### src/rtl/fetch_stage.sv
// Instruction-fetch stage: owns the PC, issues sequential requests to a synchronous
// instruction memory, presents fetched instructions through IF/ID registers, and handles
// execute-stage redirects. A one-entry skid buffer catches the in-flight response when
// decode stalls.
module fetch_stage #(
    parameter int unsigned          PC_WIDTH = 32,
    parameter int unsigned          IWIDTH   = 32,
    parameter logic [PC_WIDTH-1:0]  RESET_PC = '0
) (
    input  logic                fs_i_clk,
    input  logic                fs_i_rst,
    input  logic                fs_i_stall,
    input  logic                fs_i_change_pc,
    input  logic [PC_WIDTH-1:0] fs_i_alu_pc,
    output logic                fs_o_imem_req,
    output logic [PC_WIDTH-1:0] fs_o_imem_addr,
    input  logic [IWIDTH-1:0]   fs_i_imem_instr,
    output logic [IWIDTH-1:0]   fs_o_instr,
    output logic [PC_WIDTH-1:0] fs_o_pc,
    output logic                fs_o_ce,
    output logic                fs_o_flush,
    output logic                fs_o_misalign
);

    typedef enum logic [1:0] {
        StBoot,
        StRun,
        StHold
    } state_e;

    state_e                state_q, state_d;
    logic [PC_WIDTH-1:0]   pc_q, pc_d;
    logic                  inflight_q, inflight_d;
    logic [PC_WIDTH-1:0]   inflight_pc_q, inflight_pc_d;
    logic                  skid_v_q, skid_v_d;
    logic [IWIDTH-1:0]     skid_instr_q, skid_instr_d;
    logic [PC_WIDTH-1:0]   skid_pc_q, skid_pc_d;
    logic [IWIDTH-1:0]     instr_q, instr_d;
    logic [PC_WIDTH-1:0]   out_pc_q, out_pc_d;
    logic                  ce_q, ce_d;
    logic                  misalign_q, misalign_d;
    logic                  req;

    assign req            = (state_q != StBoot) && !fs_i_stall && !fs_i_change_pc;
    assign fs_o_imem_req  = req;
    assign fs_o_imem_addr = pc_q;
    assign fs_o_instr     = instr_q;
    assign fs_o_pc        = out_pc_q;
    assign fs_o_ce        = ce_q;
    assign fs_o_flush     = fs_i_change_pc;
    assign fs_o_misalign  = misalign_q;

    // Next-state logic: redirect first, then the BOOT/RUN/HOLD sequencing.
    always_comb begin
        state_d       = state_q;
        pc_d          = pc_q;
        inflight_d    = req;
        inflight_pc_d = pc_q;
        skid_v_d      = skid_v_q;
        skid_instr_d  = skid_instr_q;
        skid_pc_d     = skid_pc_q;
        instr_d       = instr_q;
        out_pc_d      = out_pc_q;
        ce_d          = ce_q;
        misalign_d    = 1'b0;

        if (req) begin
            pc_d = pc_q + PC_WIDTH'(4);
        end

        if (fs_i_change_pc) begin
            // The response arriving now is wrong-path; drop it and any skidded entry.
            pc_d       = {fs_i_alu_pc[PC_WIDTH-1:2], 2'b00};
            misalign_d = |fs_i_alu_pc[1:0];
            skid_v_d   = 1'b0;
            ce_d       = 1'b0;
            state_d    = (state_q == StBoot) ? StBoot : StRun;
        end else begin
            case (state_q)
                StBoot: begin
                    state_d = StRun;
                end
                StRun: begin
                    if (!fs_i_stall) begin
                        if (inflight_q) begin
                            instr_d  = fs_i_imem_instr;
                            out_pc_d = inflight_pc_q;
                            ce_d     = 1'b1;
                        end else begin
                            ce_d = 1'b0;
                        end
                    end else if (inflight_q) begin
                        // Decode is frozen but memory still answers: park the response.
                        skid_v_d     = 1'b1;
                        skid_instr_d = fs_i_imem_instr;
                        skid_pc_d    = inflight_pc_q;
                        state_d      = StHold;
                    end
                end
                StHold: begin
                    if (!fs_i_stall) begin
                        instr_d  = skid_instr_q;
                        out_pc_d = skid_pc_q;
                        ce_d     = skid_v_q;
                        skid_v_d = 1'b0;
                        state_d  = StRun;
                    end
                end
                default: begin
                    state_d = StBoot;
                end
            endcase
        end
    end

    // State and IF/ID registers.
    always_ff @(posedge fs_i_clk or posedge fs_i_rst) begin
        if (fs_i_rst) begin
            state_q       <= StBoot;
            pc_q          <= RESET_PC;
            inflight_q    <= 1'b0;
            inflight_pc_q <= '0;
            skid_v_q      <= 1'b0;
            skid_instr_q  <= '0;
            skid_pc_q     <= '0;
            instr_q       <= '0;
            out_pc_q      <= '0;
            ce_q          <= 1'b0;
            misalign_q    <= 1'b0;
        end else begin
            state_q       <= state_d;
            pc_q          <= pc_d;
            inflight_q    <= inflight_d;
            inflight_pc_q <= inflight_pc_d;
            skid_v_q      <= skid_v_d;
            skid_instr_q  <= skid_instr_d;
            skid_pc_q     <= skid_pc_d;
            instr_q       <= instr_d;
            out_pc_q      <= out_pc_d;
            ce_q          <= ce_d;
            misalign_q    <= misalign_d;
        end
    end

endmodule

### config.mk
export PLATFORM = ihp-sg13g2
export DESIGN_NAME = fetch_stage
export DESIGN_NICKNAME = d
export VERILOG_FILES = /design/src/rtl/fetch_stage.sv
export SDC_FILE = /design/constraint.sdc
export NUM_CORES = 1
export LEC_CHECK = 0
export ABC_AREA = 1
export BUFFER_PORTS_ARGS = -buffer_cell sg13g2_buf_2
export CORE_MARGIN = 20
export CORE_UTILIZATION = 60
export CTS_BUF_LIST = sg13g2_buf_8
export DETAILED_ROUTE_END_ITERATION = 10
export PLACE_DENSITY = 0.91
export SYNTH_ARGS = -nofsm -noshare
export SYNTH_HDL_FRONTEND = slang
export SYNTH_SLANG_ARGS = --single-unit
export TNS_END_PERCENT = 1
### constraint.sdc
create_clock -name fs_i_clk -period 11.7 [get_ports fs_i_clk]
set_input_delay 1.17 -clock fs_i_clk [delete_from_list [all_inputs] [get_ports fs_i_clk]]
set_output_delay 1.17 -clock fs_i_clk [all_outputs]
set_load 0.05 [all_outputs]
### ihp-sg13g2_excerpts/config.mk
# Some lines of ihp-sg13g2/config.mk
# The design's config.mk overrides what is set with ?=.
export DONT_USE_CELLS += \
sg13g2_lgcp_1 \
sg13g2_sighold \
sg13g2_slgcp_1 \
sg13g2_dfrbp_2
export IO_PLACER_V ?= Metal2
export IO_PLACER_H ?= Metal3
export CORE_MARGIN ?= 17.5
export PLACE_DENSITY ?= 0.65
export MIN_ROUTING_LAYER    ?= Metal2
export MAX_ROUTING_LAYER    ?= Metal5
### ihp-sg13g2_excerpts/tech.lef
# Some lines of ihp-sg13g2/lef/sg13g2_tech.lef
LAYER Metal2
  TYPE ROUTING ;
  DIRECTION VERTICAL ;
  PITCH 0.48 ;
  WIDTH 0.20 ;
END Metal2
LAYER Metal3
  TYPE ROUTING ;
  DIRECTION HORIZONTAL ;
  PITCH 0.42 ;
  WIDTH 0.20 ;
END Metal3
LAYER Metal4
  TYPE ROUTING ;
  DIRECTION VERTICAL ;
  PITCH 0.48 ;
  WIDTH 0.20 ;
END Metal4
LAYER Metal5
  TYPE ROUTING ;
  DIRECTION HORIZONTAL ;
  PITCH 0.42 ;
  WIDTH 0.20 ;
END Metal5
# Some lines of ihp-sg13g2/lef/sg13g2_stdcell.lef
SITE CoreSite
  CLASS CORE ;
  SIZE 0.48 BY 3.78 ;
END CoreSite
### ihp-sg13g2_excerpts/setRC.tcl
# Some lines of ihp-sg13g2/setRC.tcl
# Resistance in kohm and capacitance in pF, per um of wire. Final timing uses extracted values instead.
set_layer_rc -layer Metal2 -resistance 2.53519E-03 -capacitance 1.69121E-04
set_layer_rc -layer Metal3 -resistance 1.54329E-03 -capacitance 1.82832E-04
set_layer_rc -layer Metal4 -resistance 6.31424E-04 -capacitance 1.66454E-04
set_layer_rc -layer Metal5 -resistance 6.84051E-04 -capacitance 8.57431E-05
set_wire_rc -signal -resistance 2.07259E-03 -capacitance 1.73072E-04
set_wire_rc -clock -resistance 2.48603E-03 -capacitance 1.44812E-04
### ihp-sg13g2_excerpts/cells.lib
/* An excerpt, not the whole library; the values are those that the flow read. It holds, for a
   selection of cell families, the type with the most instances after synthesis (run 1). Some cells
   of the worst setup path after layout (run 1) are included. Some of that path's arcs have their
   delay table, with only the index points near the path's slews and loads. Of an arc's conditions,
   only those that set its delay on the path are kept. Everything else is left out. */
/* ihp-sg13g2/lib/sg13g2_stdcell_typ_1p20V_25C.lib */
library (sg13g2_stdcell_typ_1p20V_25C) {
  delay_model : table_lookup;
  capacitive_load_unit (1,pf);
  leakage_power_unit : "1pW";
  time_unit : "1ns";
  voltage_unit : "1V";
  nom_temperature : 25;
  nom_voltage : 1.2;
  operating_conditions (sg13g2_stdcell_typ_1p20V_25C) {
    process : 1;
    temperature : 25;
    voltage : 1.2;
  }
  lu_table_template (TIMING_DELAY_7x7ds1) {
    variable_1 : input_net_transition;
    variable_2 : total_output_net_capacitance;
  }
  cell (sg13g2_a21oi_1) {
    area : 9.072;
    cell_leakage_power : 114.477;
    pin (Y) {
      direction : "output";
      function : "!((A1*A2)+B1)";
      max_capacitance : 0.3;
      timing () {
        related_pin : "B1";
        timing_sense : negative_unate;
        timing_type : combinational;
        when : "(A1 * !A2)";
        cell_rise (TIMING_DELAY_7x7ds1) {
          index_1 ("0.0186, 0.0966");
          index_2 ("0.001, 0.0234");
          values ( \
            "0.0442518, 0.177882", \
            "0.0714742, 0.213119" \
          );
        }
      }
    }
    pin (A1) {
      direction : "input";
      capacitance : 0.00301392;
      rise_capacitance : 0.00298592;
      fall_capacitance : 0.00304192;
    }
    pin (A2) {
      direction : "input";
      capacitance : 0.00304949;
      rise_capacitance : 0.00309582;
      fall_capacitance : 0.00300316;
    }
    pin (B1) {
      direction : "input";
      capacitance : 0.00287829;
      rise_capacitance : 0.0029488;
      fall_capacitance : 0.00280779;
    }
  }
  cell (sg13g2_buf_2) {
    area : 9.072;
    pin (X) {
      direction : "output";
      function : "A";
      max_capacitance : 0.6;
      timing () {
        related_pin : "A";
        timing_sense : positive_unate;
        timing_type : combinational;
        cell_rise (TIMING_DELAY_7x7ds1) {
          index_1 ("0.174, 0.3294, 0.6408");
          index_2 ("0.0468, 0.078");
          values ( \
            "0.190429, 0.234213", \
            "0.229717, 0.272788", \
            "0.287749, 0.330368" \
          );
        }
      }
    }
    pin (A) {
      direction : "input";
      capacitance : 0.00261926;
      rise_capacitance : 0.002663;
      fall_capacitance : 0.00257552;
    }
  }
  cell (sg13g2_dfrbpq_1) {
    area : 48.9888;
    cell_leakage_power : 510.516;
    pin (Q) {
      direction : "output";
      function : "IQ";
      max_capacitance : 0.3;
    }
    pin (CLK) {
      direction : "input";
      capacitance : 0.00276968;
      rise_capacitance : 0.00296935;
      fall_capacitance : 0.00253673;
    }
    pin (D) {
      direction : "input";
      capacitance : 0.00141962;
      rise_capacitance : 0.00140953;
      fall_capacitance : 0.00142972;
    }
    pin (RESET_B) {
      direction : "input";
      capacitance : 0.00508666;
      rise_capacitance : 0.00509659;
      fall_capacitance : 0.00507838;
    }
    ff (IQ,IQN) {
      clear : "RESET_B'";
      clocked_on : "CLK";
      next_state : "D";
    }
  }
  cell (sg13g2_inv_1) {
    area : 5.4432;
    pin (Y) {
      direction : "output";
      function : "!(A)";
      max_capacitance : 0.3;
      timing () {
        related_pin : "A";
        timing_sense : negative_unate;
        timing_type : combinational;
        cell_fall (TIMING_DELAY_7x7ds1) {
          index_1 ("0.0186, 0.0966, 0.174");
          index_2 ("0.001, 0.0234");
          values ( \
            "0.0198838, 0.0721482", \
            "0.0396842, 0.11785", \
            "0.0504068, 0.151895" \
          );
        }
      }
    }
    pin (A) {
      direction : "input";
      capacitance : 0.00286745;
      rise_capacitance : 0.0029192;
      fall_capacitance : 0.00281571;
    }
  }
  cell (sg13g2_nor2_1) {
    area : 7.2576;
    cell_leakage_power : 82.9235;
    pin (Y) {
      direction : "output";
      function : "!(A+B)";
      max_capacitance : 0.3;
      timing () {
        related_pin : "A";
        timing_sense : negative_unate;
        timing_type : combinational;
        cell_rise (TIMING_DELAY_7x7ds1) {
          index_1 ("0.0186, 0.0966, 0.174");
          index_2 ("0.001, 0.0234");
          values ( \
            "0.0419479, 0.172917", \
            "0.0656106, 0.20404", \
            "0.078468, 0.231196" \
          );
        }
      }
    }
    pin (A) {
      direction : "input";
      capacitance : 0.00304068;
      rise_capacitance : 0.00301218;
      fall_capacitance : 0.00306918;
    }
    pin (B) {
      direction : "input";
      capacitance : 0.00291906;
      rise_capacitance : 0.00299277;
      fall_capacitance : 0.00284534;
    }
  }
}
* Cells and area after synthesis (run 1), for the excerpt's cell types
** Cells by type
- dfrbpq_1 :: count 190, total area 9307.9 µm²
- a21oi_1 :: count 153, total area 1388.0 µm²
- nor2_1 :: count 146, total area 1059.6 µm²
- inv_1 :: count 89, total area 484.4 µm²
- buf_2 :: count 3, total area 27.2 µm²
- other types (23) :: count 326, total area 2886.3 µm²
- all cells :: count 907, total area 15153.5 µm²

* Cell delays on the worst setup path of the routed design (run 1)
Extracted parasitics: loads include the wires, and delays are computed at the effective capacitance, not at the whole load.
** Start of the path
- Path kind :: input to output
- Input arrival :: 1.1700 ns
** Arc by arc
- buf_2 :: pins A -> X, edge in and out fall -> fall, input wire delay 0.0001 ns, input slew 0.0001 ns, fanout 4, load 0.0184 pF, cell delay 0.0756 ns, output arrival 1.2456 ns
- nor2_1 :: pins A -> Y, edge in and out fall -> rise, input wire delay 0.0002 ns, input slew 0.0394 ns, fanout 1, load 0.0036 pF, cell delay 0.0636 ns, output arrival 1.3095 ns
- inv_1 :: pins A -> Y, edge in and out rise -> fall, input wire delay 0.0000 ns, input slew 0.0496 ns, fanout 2, load 0.0071 pF, cell delay 0.0447 ns, output arrival 1.3541 ns
- a21oi_1 :: pins B1 -> Y, edge in and out fall -> rise, input wire delay 0.0000 ns, input slew 0.0327 ns, fanout 2, load 0.0213 pF, cell delay 0.1714 ns, output arrival 1.5256 ns
- buf_2 :: pins A -> X, edge in and out rise -> rise, input wire delay 0.0007 ns, input slew 0.1975 ns, fanout 1, load 0.0525 pF, cell delay 0.2039 ns, output arrival 1.7302 ns
** End of the path
- Data arrival time :: 1.7309 ns
- Data required time :: 10.5300 ns
- Setup slack :: 8.7991 ns

==> key figures, run 1 <==
Global route
  • Total GRT Usage: 9.36%
  • GRT overflow: 0
  • Wire length of the first global-routing pass: 43800 um
  • Pin count of the biggest net entering global routing: 17
  • Antenna violations before repair: 0
  • GR peak layer: Metal2
  • GR Layer Usage Metal4: 0.0679%
  • Metal2 Use GR: 23.0%
  • GR Layer Usage Metal3: 15.2%
  • Vias in the first global route: 6852

Timing
  • RSZ-0062 raised after global routing: false
  • Slew Limit Fails: 0
  • Max-fanout violation count: 1
  • Period utilization: 24.8%
  • Worst Tran Pin Value: 0.370 ns
  • Final setup viols: 0
  • Min Tclk post-route: 2.90 ns
  • Hold WS: 0.240 ns
  • Max Clk Rate: 345 MHz
  • Total negative slack: 0 ns
  • Endpoints failing hold: 0
  • Clock Skew: 0.00422 ns
  • Slew headroom: 85.2%

Routing
  • DR WL/cell: 23.9 um
  • Pre-antenna DRT Iters: 4
  • 1st-iter DRT viols: 316
  • DR DRC count: 0
  • Post-DR vias/cell: 5.91
  • Final WL: 28000 um
  • Vias: 6928
  • Post-route ant nets: 0

Placed design
  • Hpwl dp: 21800 um
  • Gpl congestion: 0.543
  • # port buffers: 163
  • Post-Place Cells: 1122

Synthesis
  • YS warnings: 1
  • Main synth FF type: dfrbpq_1
  • Yosys reg bits: 190
  • Mux share of post-synthesis cell area: 0%
  • Post-synthesis sequential area ratio: 61.4%
  • Syn Area/Cell: 16.7 um2
  • Synth Cell Area: 0.0152 mm2
  • Syn Inst Count: 907
  • Area share of the largest cell type after synthesis: 61.4%
  • Post-synthesis compound-gate area fraction: 16.5%
  • Yosys top cell by area: dfrbpq_1
  • Synth cell types: 28
  • Largest family of logic cells by synthesized area: compound AO/OA/AOI/OAI gates
  • Top cells by area, synth: dfrbpq_1, a21oi_1, nor2_1, o21ai_1, nand2_1
  • Simple-Gate Fraction of Synth Area: 14.4%
  • XOR/XNOR Fraction of Synth Area: 1.05%

Outcome
  • Failing checks: max-fanout violations
  • Outcome: finished with violations

Run
  • Max-cap violation count: 0

Power and ir drop
  • Clk pwr share: 21.0%
  • Int Pwr: 1.67 mW
  • Combinational Power Share: 22.6%
  • P_sw: 0.630 mW
  • Pwr/cell area: 127 mW/mm2
  • Maximum VDD drop: 1.51 mV
  • Sw Share: 27.4%
  • Seq pwr share: 56.3%
  • Pleak: 528 nW

Layout
  • Share of layout cells above drive strength 1: 19.1%
  • Final net count: 1241
  • Layout fillers: 1050
  • Post-route insts no fill: 1173
  • Ant. Diodes: 0
  • Layout Utilization: 73.8%
  • Area grow syn2layout: 19.6%

Floorplanning
  • TAP cells: 0
  • Die footprint: 0.0396 mm2
  • Rows: 41
  • Initial Utilization: 61.7%
  • Die Ht: 199 um
  • I/O pins: 168
  • Die X: 199 um
  • Core footprint: 0.0245 mm2

Worst setup path
  • R2r setup slk: 9.21 ns
  • Crit path kind: in -> out
  • CP Data Required Time: 10.53 ns
  • Crit end category: output pin
  • Cells along the critical path: buf_2 -> nor2_1 -> inv_1 -> a21oi_1 -> buf_2
  • Worst-path maximum fanout: 4
  • CP max-delay cell: buf_2
  • CP arrival: 1.73 ns
  • Cell mode on critical path: buf_2
  • Critical path startpoint category: input port
  • Max incr delay on CP: 0.20 ns

Clock network
  • CTS Buf Count: 49
  • Post-CTS Hold Fix Bufs: 0
  • Clock Sinks: 190
  • Postcts setup bufs: 0
  • Clock latency on the worst-skew pair: 0.30 ns
  • Post-CTS Resized: 0
  • H-tree levels: 5
  • Clock transition at path regs: 0.03 ns
  • Root buf cell: buf_8
  • CTS tree: built
  • Buffer levels on the longest clock path: 3

Min path
  • Hold Path Class: reg -> reg
-- area by class of cell --
class | instances | area, um2 | share of cell area, %
clock buffer | 49 | 1160 | 6.38
clock inverter | 2 | 10.9 | 0.0601
inverter | 91 | 503 | 2.77
multi-input combinational | 563 | 4840 | 26.7
sequential | 190 | 9310 | 51.4
tie | 4 | 29.0 | 0.160
timing repair buffer | 274 | 2280 | 12.6
-- layout by cell type, fill, tap and decap left out --
| cell type | instances |
|---|---|
| a21o_1 | 10 |
| a21oi_1 | 153 |
| a221oi_1 | 1 |
| a22oi_1 | 10 |
| and2_1 | 2 |
| buf_1 | 111 |
| buf_2 | 163 |
| buf_8 | 49 |
| dfrbpq_1 | 190 |
| inv_1 | 91 |
| inv_2 | 1 |
| inv_4 | 1 |
| nand2_1 | 98 |
| nand2_2 | 3 |
| nand2b_1 | 6 |
| nand2b_2 | 1 |
| nand3_1 | 10 |
| nand4_1 | 4 |
| nor2_1 | 146 |
| nor2_2 | 2 |
| nor2b_1 | 1 |
| nor3_1 | 6 |
| nor3_2 | 4 |
| o21ai_1 | 95 |
| tielo | 4 |
| xnor2_1 | 10 |
| xor2_1 | 1 |
-- worst max-delay path: cells and delay by family --
kind | cells | cell delay (ns)
AO/OA/AOI/OAI | 1 | 0.17
buffers and inverters | 3 | 0.32
AND/OR/NAND/NOR | 1 | 0.06
-- sequential cells by signal, indices dropped and copies added (netlist names) --
register	flops
fs_o_pc	30
skid_instr_q	32
fs_o_ce	1
inflight_pc_q	30
state_q	2
skid_v_q	1
fs_o_misalign	1
skid_pc_q	30
inflight_q	1
fs_o_instr	32
fs_o_imem_addr	30
-- synth_stat cells (2+ instances only) --
| cell | instances |
|---|---|
| dfrbpq_1 | 190 |
| a21oi_1 | 153 |
| nor2_1 | 146 |
| nand2_1 | 98 |
| o21ai_1 | 95 |
| inv_1 | 89 |
| buf_1 | 54 |
| a21o_1 | 10 |
| a22oi_1 | 10 |
| nand3_1 | 10 |
| xnor2_1 | 10 |
| nand2b_1 | 6 |
| nor3_1 | 6 |
| buf_4 | 4 |
| nand4_1 | 4 |
| nor3_2 | 4 |
| buf_2 | 3 |
| nand2_2 | 3 |
| and2_1 | 2 |
| nor2_2 | 2 |
-- power groups by stage --
stage	clock network (mW)	logic, mW	registers [mW]
final	0.483	0.519	1.29
after global routing	0.513	0.560	1.31
after CTS	0.487	0.523	1.30
after detailed placement	0	0.519	1.30
after global placement	0	0.505	1.29
after floorplan	0	0.154	1.49
-- routing by layer --
metal | part of all wire, % | routed length (um)
Metal5 | 0 | 0
Metal4 | 2.5 | 709
Metal3 | 45 | 12700
Metal2 | 52 | 14600
-- worst paths after layout --
| path | cells past startpoint | startpoint | endpoint |
|---|---|---|---|
| max reg2reg | 14 | fs_o_imem_addr[2] | fs_o_imem_addr[28] |
| max | 5 | fs_i_change_pc | fs_o_imem_req |
| min in group asynchronous | 2 | fs_i_rst | skid_instr_q[20] |
| max in group asynchronous | 7 | fs_i_rst | inflight_q |
| min reg2reg | 0 | fs_o_imem_addr[5] | inflight_pc_q[5] |
| min | 0 | fs_o_imem_addr[5] | inflight_pc_q[5] |
-- per-stage QoR --
| stage | setup WS, ns | power, mW | instance area (um2) |
|---|---|---|---|
| 2_1_floorplan | 7.10 | 1.65 | 15200 |
| 3_3_place_gp | 8.78 | 1.80 | 17000 |
| 3_5_place_dp | 8.78 | 1.82 | 17000 |
| 4_1_cts | 8.78 | 2.31 | 18100 |
| 5_1_grt | 8.73 | 2.39 | 18100 |
| 6_report | 8.80 | 2.30 | 18100 |
-- cells by family (layout without fill, tap and decap cells) --
group | after synthesis | after routing
xor+xnor | 11 | 11
other cells | 1 | 4
simple gates | 283 | 283
buf+inv | 153 | 416
compound gates | 269 | 269
flops | 190 | 190
Note: power is estimated with default switching activity, not from simulation.
==> inputs of run 2 (changes only) <==
--- a/config.mk
+++ b/config.mk
@@ -8,10 +8,10 @@
 export ABC_AREA = 1
 export BUFFER_PORTS_ARGS = -buffer_cell sg13g2_buf_2
 export CORE_MARGIN = 20
-export CORE_UTILIZATION = 60
+export CORE_UTILIZATION = 51
 export CTS_BUF_LIST = sg13g2_buf_8
 export DETAILED_ROUTE_END_ITERATION = 10
-export PLACE_DENSITY = 0.91
+export PLACE_DENSITY = 0.82
 export SYNTH_ARGS = -nofsm -noshare
 export SYNTH_HDL_FRONTEND = slang
 export SYNTH_SLANG_ARGS = --single-unit
==> constraint.sdc (replaced) <==
create_clock -name fs_i_clk -period 2.3 [get_ports fs_i_clk]
set_input_delay 0.23 -clock fs_i_clk [delete_from_list [all_inputs] [get_ports fs_i_clk]]
set_output_delay 0.23 -clock fs_i_clk [all_outputs]
set_load 0.05 [all_outputs]
==> key figures, run 2 (same netlist as run 1, synthesis figures left out) <==
Power and ir drop
  • Clk pwr share: 21.1% (about the same)
  • P_sw: 3.16 mW (+400%)
  • Pwr/cell area: 640 mW/mm2 (+410%)
  • Int Pwr: 8.47 mW (+410%)
  • Combinational Power Share: 22.5% (about the same)
  • Maximum VDD drop: 4.88 mV (+220%)
  • Seq pwr share: 56.4% (about the same)
  • Sw Share: 27.2% (-0.27 points)
  • Pleak: 771 nW (+46%)
  • Tot Pwr: 11.6 mW (+410%)

Run
  • Max-cap violation count: 0 (unchanged)

Global route
  • GRT overflow: 0 (unchanged)
  • Antenna violations before repair: 0 (unchanged)
  • Pin count of the biggest net entering global routing: 17 (unchanged)
  • Total GRT Usage: 8.30% (-1.1 points)
  • Wire length of the first global-routing pass: 44000 um (+0.56%)
  • Vias in the first global route: 7054 (+2.9%)

Routing
  • Pre-antenna DRT Iters: 4 (unchanged)
  • Vias: 6830 (-1.4%)
  • Final WL: 28200 um (+0.68%)
  • Routed wl Metal3: 13200 um (+3.6%)
  • Metal2 WL: 14600 um (+0.22%)
  • DR WL/cell: 24.0 um (+0.42%)
  • Post-DR vias/cell: 5.81 (-1.7%)
  • Metal4 wire len: 406 um (-43%)
  • DR DRC count: 0 (unchanged)
  • Post-route ant nets: 0 (unchanged)
  • 1st-iter DRT viols: 333 (+5.4%)

Floorplanning
  • Die X: 212 um (+6.8%)
  • Die Ht: 212 um (+6.8%)
  • TAP cells: 0 (unchanged)
  • Rows: 44 (+7.3%)
  • Die footprint: 0.0451 mm2 (+14%)
  • Initial Utilization: 53.0% (-8.7 points)
  • I/O pins: 168 (unchanged)
  • Core footprint: 0.0286 mm2 (+16%)

Clock network
  • CTS Buf Count: 49 (unchanged)
  • H-tree levels: 5 (unchanged)
  • Post-CTS Resized: 0 (unchanged)
  • Post-CTS Hold Fix Bufs: 0 (unchanged)
  • Clock transition at path regs: 0.03 ns (about the same)
  • CTS tree: built
  • Clock latency on the worst-skew pair: 0.31 ns (about the same)
  • Clock Sinks: 190 (unchanged)
  • Buffer levels on the longest clock path: 3 (unchanged)
  • Root buf cell: buf_8

Timing
  • Period utilization: 90.8%
  • Slew headroom: 88.3% (+3.0 points)
  • Worst Tran Pin Value: 0.295 ns (-0.0754 ns)
  • Hold WS: 0.0965 ns (-0.143 ns)
  • RSZ-0062 raised after global routing: false
  • Fin worst setup slack: 0.211 ns (-8.59 ns)
  • Total negative slack: 0 ns (unchanged)
  • Min Tclk post-route: 2.09 ns
  • Final setup viols: 0 (unchanged)
  • Max Clk Rate: 479 MHz
  • Slew Limit Fails: 0 (unchanged)
  • Endpoints failing hold: 0 (unchanged)
  • Clock Skew: 0.00366 ns (-0.000555 ns)
  • Max-fanout violation count: 1 (unchanged)

Placed design
  • Placed inst area: 0.0170 mm2 (+0.12%)
  • Gpl congestion: 0.539 (-0.70%)
  • # port buffers: 163 (unchanged)
  • Pre-CTS setup slack: -0.0259 ns (-8.81 ns)
  • Post-Place Cells: 1120 (-0.18%)
  • Hpwl dp: 21700 um (-0.31%)

Worst setup path
  • Crit end category: register
  • Crit path kind: reg -> reg
  • Max incr delay on CP: 0.21 ns (about the same)
  • Cells along the critical path: nand2_2 -> nor3_2 -> nand4_1 -> nor3_2 -> nand4_1 -> buf_2 -> nor3_2 -> nand4_1 -> buf_2 -> buf_1 -> inv_1 -> nand2_1 -> xnor2_1 -> o21ai_1 -> o21ai_1
  • Worst-path maximum fanout: 6 (+2)
  • CP arrival: 2.28 ns (+0.55 ns)
  • Reg2Reg Depth: 15 (+1)
  • CP Data Required Time: 2.49 ns (-8.04 ns)
  • R2r setup slk: 0.21 ns (-9.00 ns)
  • CP max-delay cell: dfrbpq_1
  • Critical path startpoint category: register

Layout
  • Layout fillers: 1422 (+35%)
  • Area grow syn2layout: 20.0%
  • Post-route cell area: 0.0182 mm2 (+0.33%)
  • Layout Utilization: 63.6% (-10 points)
  • Commonest cells after routing, fill and taps aside: dfrbpq_1, buf_2, a21oi_1
  • Final net count: 1244 (+0.24%)
  • Commonest non-fill, non-tap cell in the layout: dfrbpq_1
  • Share of layout cells above drive strength 1: 19.9% (+0.80 points)
  • Ant. Diodes: 0 (unchanged)
  • Post-route insts no fill: 1176 (+0.26%)

Outcome
  • Outcome: finished with violations
  • Failing checks: max-fanout violations

Min path
  • Hold Path Class: in -> reg
  • Worst hold path depth: 3 (+3)
==> run 2: cell count changes in the layout (fill, tap and decap cells not counted), sizes merged <==
cell,previous run,this run
buf,323,326
==> run 2: routing by layer <==
layer | share of wire, % | track usage [%]
Metal2 | 52 | 19.9
Metal3 | 47 | 13.9
Metal4 | 1.4 | 0
Metal5 | 0 | 0
==> run 2: critical path, delay by kind of cell, from the launching register on <==
kind | cells | cell delay (ns)
and+or+nand+nor | 8 | 1.14
buffers and inverters | 4 | 0.36
DFF | 1 | 0.21
AOI/OAI and AO/OA | 2 | 0.16
xor gates and xnor gates | 1 | 0.11
==> run 2: cell type report <==
type                            instances  area (um2)  area share, %
Clock buffer                           49        1160           6.36
Timing Repair Buffer                  277        2340           12.9
Tie cell                                4        29.0          0.160
Sequential cell                       190        9310           51.2
Inverter                               91         504           2.77
Multi-Input combinational cell        563        4840           26.6
Clock inverter                          2        10.9         0.0599
==> run 2: power groups by stage <==
stage	clock network, mW	registers [mW]	logic [mW]
3_5_place_dp	0	6.60	2.63
2_1_floorplan	0	7.55	0.784
3_3_place_gp	0	6.56	2.59
6_report	2.46	6.56	2.62
5_1_grt	2.63	6.66	2.83
4_1_cts	2.49	6.57	2.65
==> run 2: repair_timing <==
item                                   CTS  global route
pin swaps                                2             2
setup endpoints to repair                5            10
setup buffers                            2             3
endpoints found under the hold margin    0             0
==> run 2: worst paths after layout <==
path                              startpoint            endpoint
setup / recovery           fs_o_imem_addr[3]  fs_o_imem_addr[24]
hold / removal                fs_i_alu_pc[1]       fs_o_misalign
setup reg to reg           fs_o_imem_addr[3]  fs_o_imem_addr[24]
hold reg to reg            fs_o_imem_addr[2]    inflight_pc_q[2]
max in group asynchronous           fs_i_rst  fs_o_imem_addr[17]
min in group asynchronous           fs_i_rst       skid_pc_q[29]
==> inputs of run 3 (changes only) <==
--- a/config.mk
+++ b/config.mk
@@ -6,12 +6,12 @@
 export NUM_CORES = 1
 export LEC_CHECK = 0
 export ABC_AREA = 1
-export BUFFER_PORTS_ARGS = -buffer_cell sg13g2_buf_2
 export CORE_MARGIN = 20
-export CORE_UTILIZATION = 51
+export CORE_UTILIZATION = 57
 export CTS_BUF_LIST = sg13g2_buf_8
 export DETAILED_ROUTE_END_ITERATION = 10
-export PLACE_DENSITY = 0.82
+export DONT_BUFFER_PORTS = 1
+export PLACE_DENSITY = 0.83
 export SYNTH_ARGS = -nofsm -noshare
 export SYNTH_HDL_FRONTEND = slang
 export SYNTH_SLANG_ARGS = --single-unit
==> key figures, run 3 (same netlist as run 1, synthesis figures left out) <==
Outcome
  • Outcome: finished with violations
  • Failing checks: max-fanout violations

Placed design
  • Gpl congestion: 0.550 (+2.1%)
  • Hpwl dp: 20700 um (-4.5%)
  • Pre-CTS setup slack: -0.132 ns (-0.106 ns)
  • # port buffers: 0 (-100%)
  • Post-Place Cells: 966 (-14%)

Worst setup path
  • CP bufs+invs: 2 (-2)
  • Crit path kind: reg -> reg
  • Max incr delay on CP: 0.25 ns (+0.04 ns)
  • CP max-delay cell: nand4_1
  • CP Data Required Time: 2.49 ns (about the same)
  • Crit end category: register
  • CP top delay family: simple AND/OR/NAND/NOR gates
  • Cells along the critical path: nand2_2 -> nor3_2 -> nand4_1 -> nor3_2 -> nand4_1 -> nor3_2 -> nand4_1 -> buf_4 -> nor2_2 -> inv_4 -> o21ai_1 -> nand3_1 -> nand2b_2 -> nand2_2
  • Worst-path maximum fanout: 6 (unchanged)
  • Critical path startpoint category: register
  • Reg2Reg Depth: 14 (-1)
  • CP arrival: 2.36 ns (+0.08 ns)
  • Stages on the worst setup path: 14 (-1)

Clock network
  • Post-CTS Resized: 0 (unchanged)
  • Post-CTS Hold Fix Bufs: 0 (unchanged)
  • Clock latency on the worst-skew pair: 0.31 ns (about the same)
  • Buffer levels on the longest clock path: 3 (unchanged)
  • Root buf cell: buf_8
  • Clock transition at path regs: 0.03 ns (about the same)
  • Clock Sinks: 190 (unchanged)
  • H-tree levels: 5 (unchanged)
  • CTS tree: built
  • CTS Buf Count: 49 (unchanged)

Routing
  • Post-DR vias/cell: 6.10 (+5.0%)
  • Metal2 WL: 13800 um (-5.7%)
  • Pre-antenna DRT Iters: 4 (unchanged)
  • DR WL/cell: 26.4 um (+9.9%)
  • Post-route ant nets: 0 (unchanged)
  • Routed wl Metal3: 12700 um (-3.7%)
  • Vias: 6233 (-8.7%)
  • Metal4 wire len: 467 um (+15%)
  • 1st-iter DRT viols: 244 (-27%)
  • Final WL: 27000 um (-4.5%)
  • DR DRC count: 0 (unchanged)

Global route
  • Vias in the first global route: 6317 (-10%)
  • Total GRT Usage: 8.59% (+0.30 points)
  • Pin count of the biggest net entering global routing: 47 (+30)
  • Antenna violations before repair: 0 (unchanged)
  • Wire length of the first global-routing pass: 41500 um (-5.6%)
  • GRT overflow: 0 (unchanged)

Floorplanning
  • Die footprint: 0.0412 mm2 (-8.6%)
  • I/O pins: 168 (unchanged)
  • Initial Utilization: 58.7% (+5.6 points)
  • Die Ht: 203 um (-4.4%)
  • TAP cells: 0 (unchanged)
  • Core footprint: 0.0258 mm2 (-9.6%)
  • Die X: 203 um (-4.4%)
  • Rows: 42 (-4.5%)

Timing
  • Max-fanout violation count: 1 (unchanged)
  • Final setup viols: 0 (unchanged)
  • Worst Tran Pin Value: 0.368 ns (+0.0733 ns)
  • Hold WS: 0.0369 ns (-0.0597 ns)
  • Endpoints failing hold: 0 (unchanged)
  • Period utilization: 94.5% (+3.6 points)
  • Fin worst setup slack: 0.127 ns (-0.0836 ns)
  • Min Tclk post-route: 2.17 ns (+0.0836 ns)
  • Slew headroom: 85.3% (-2.9 points)
  • Clock Skew: 0.00506 ns (+0.00139 ns)
  • Slew Limit Fails: 0 (unchanged)
  • Max Clk Rate: 460 MHz (-3.8%)

Run
  • Max-cap violation count: 0 (unchanged)

Layout
  • Commonest cells after routing, fill and taps aside: dfrbpq_1, a21oi_1, nor2_1
  • Ant. Diodes: 0 (unchanged)
  • Post-route insts no fill: 1022 (-13%)
  • Area grow syn2layout: 10.6%
  • Commonest non-fill, non-tap cell in the layout: dfrbpq_1
  • Final net count: 1090 (-12%)
  • Share of layout cells above drive strength 1: 7.05% (-13 points)

Min path
  • Worst hold path depth: 2 (-1)
  • Hold Path Class: in -> reg

Power and ir drop
  • Maximum VDD drop: 9.01 mV (+85%)
  • Tot Pwr: 11.2 mW (-3.9%)
  • Pwr/cell area: 667 mW/mm2 (+4.3%)
  • Pleak: 668 nW (-13%)
[run 3: timing repair]
item	CTS	global route
setup buffers	2	3
endpoints found under the setup margin	8	9
pin swaps	1	1
[run 3: path summary, 6_finish.rpt]
| check | from | slack, ns | endpoint |
|---|---|---|---|
| setup / recovery | fs_o_imem_addr[3] | 0.13 | fs_o_imem_addr[28] |
| hold / removal | fs_i_alu_pc[3] | 0.04 | fs_o_imem_addr[3] |
| setup reg to reg | fs_o_imem_addr[3] | 0.13 | fs_o_imem_addr[28] |
| hold reg to reg | skid_instr_q[7] | 0.29 | skid_instr_q[7] |
| max in group asynchronous | fs_i_rst | 1.46 | fs_o_imem_addr[10] |
| min in group asynchronous | fs_i_rst | 0.26 | fs_o_instr[1] |
[run 3: metrics by stage]
step                      util (%)  TNS, ns  area, um2
after floorplan                  -        0      15200
after global placement        60.2        0      15500
after detailed placement      60.2   -0.473      15500
after CTS                     64.8        0      16700
after global routing          64.9  -0.0465      16800
final                         64.9        0      16800
[run 3: area by class of cell]
type,count,area (um2)
sequential,190,9310
clock inverter,2,10.9
clock buffer,49,1160
multi-input combinational,563,4840
tie,4,29.0
fill,1262,9070
timing repair buffer,123,916
inverter,91,504
[run 3: per-layer routing]
layer   track usage [%]  vias up  part of all wire, %
Metal1                -     3329                    -
Metal2             20.6     2802                   51
Metal3             14.4       99                   47
Metal4           0.0426        3                  1.7
Metal5                0        -                0.022
[run 3: power by group]
part	internal (mW)	total (mW)	switching [mW]
logic	0.425	1.05	0.627
clock network	1.56	2.44	0.883
registers	6.14	7.68	1.54
total	8.12	11.2	3.05
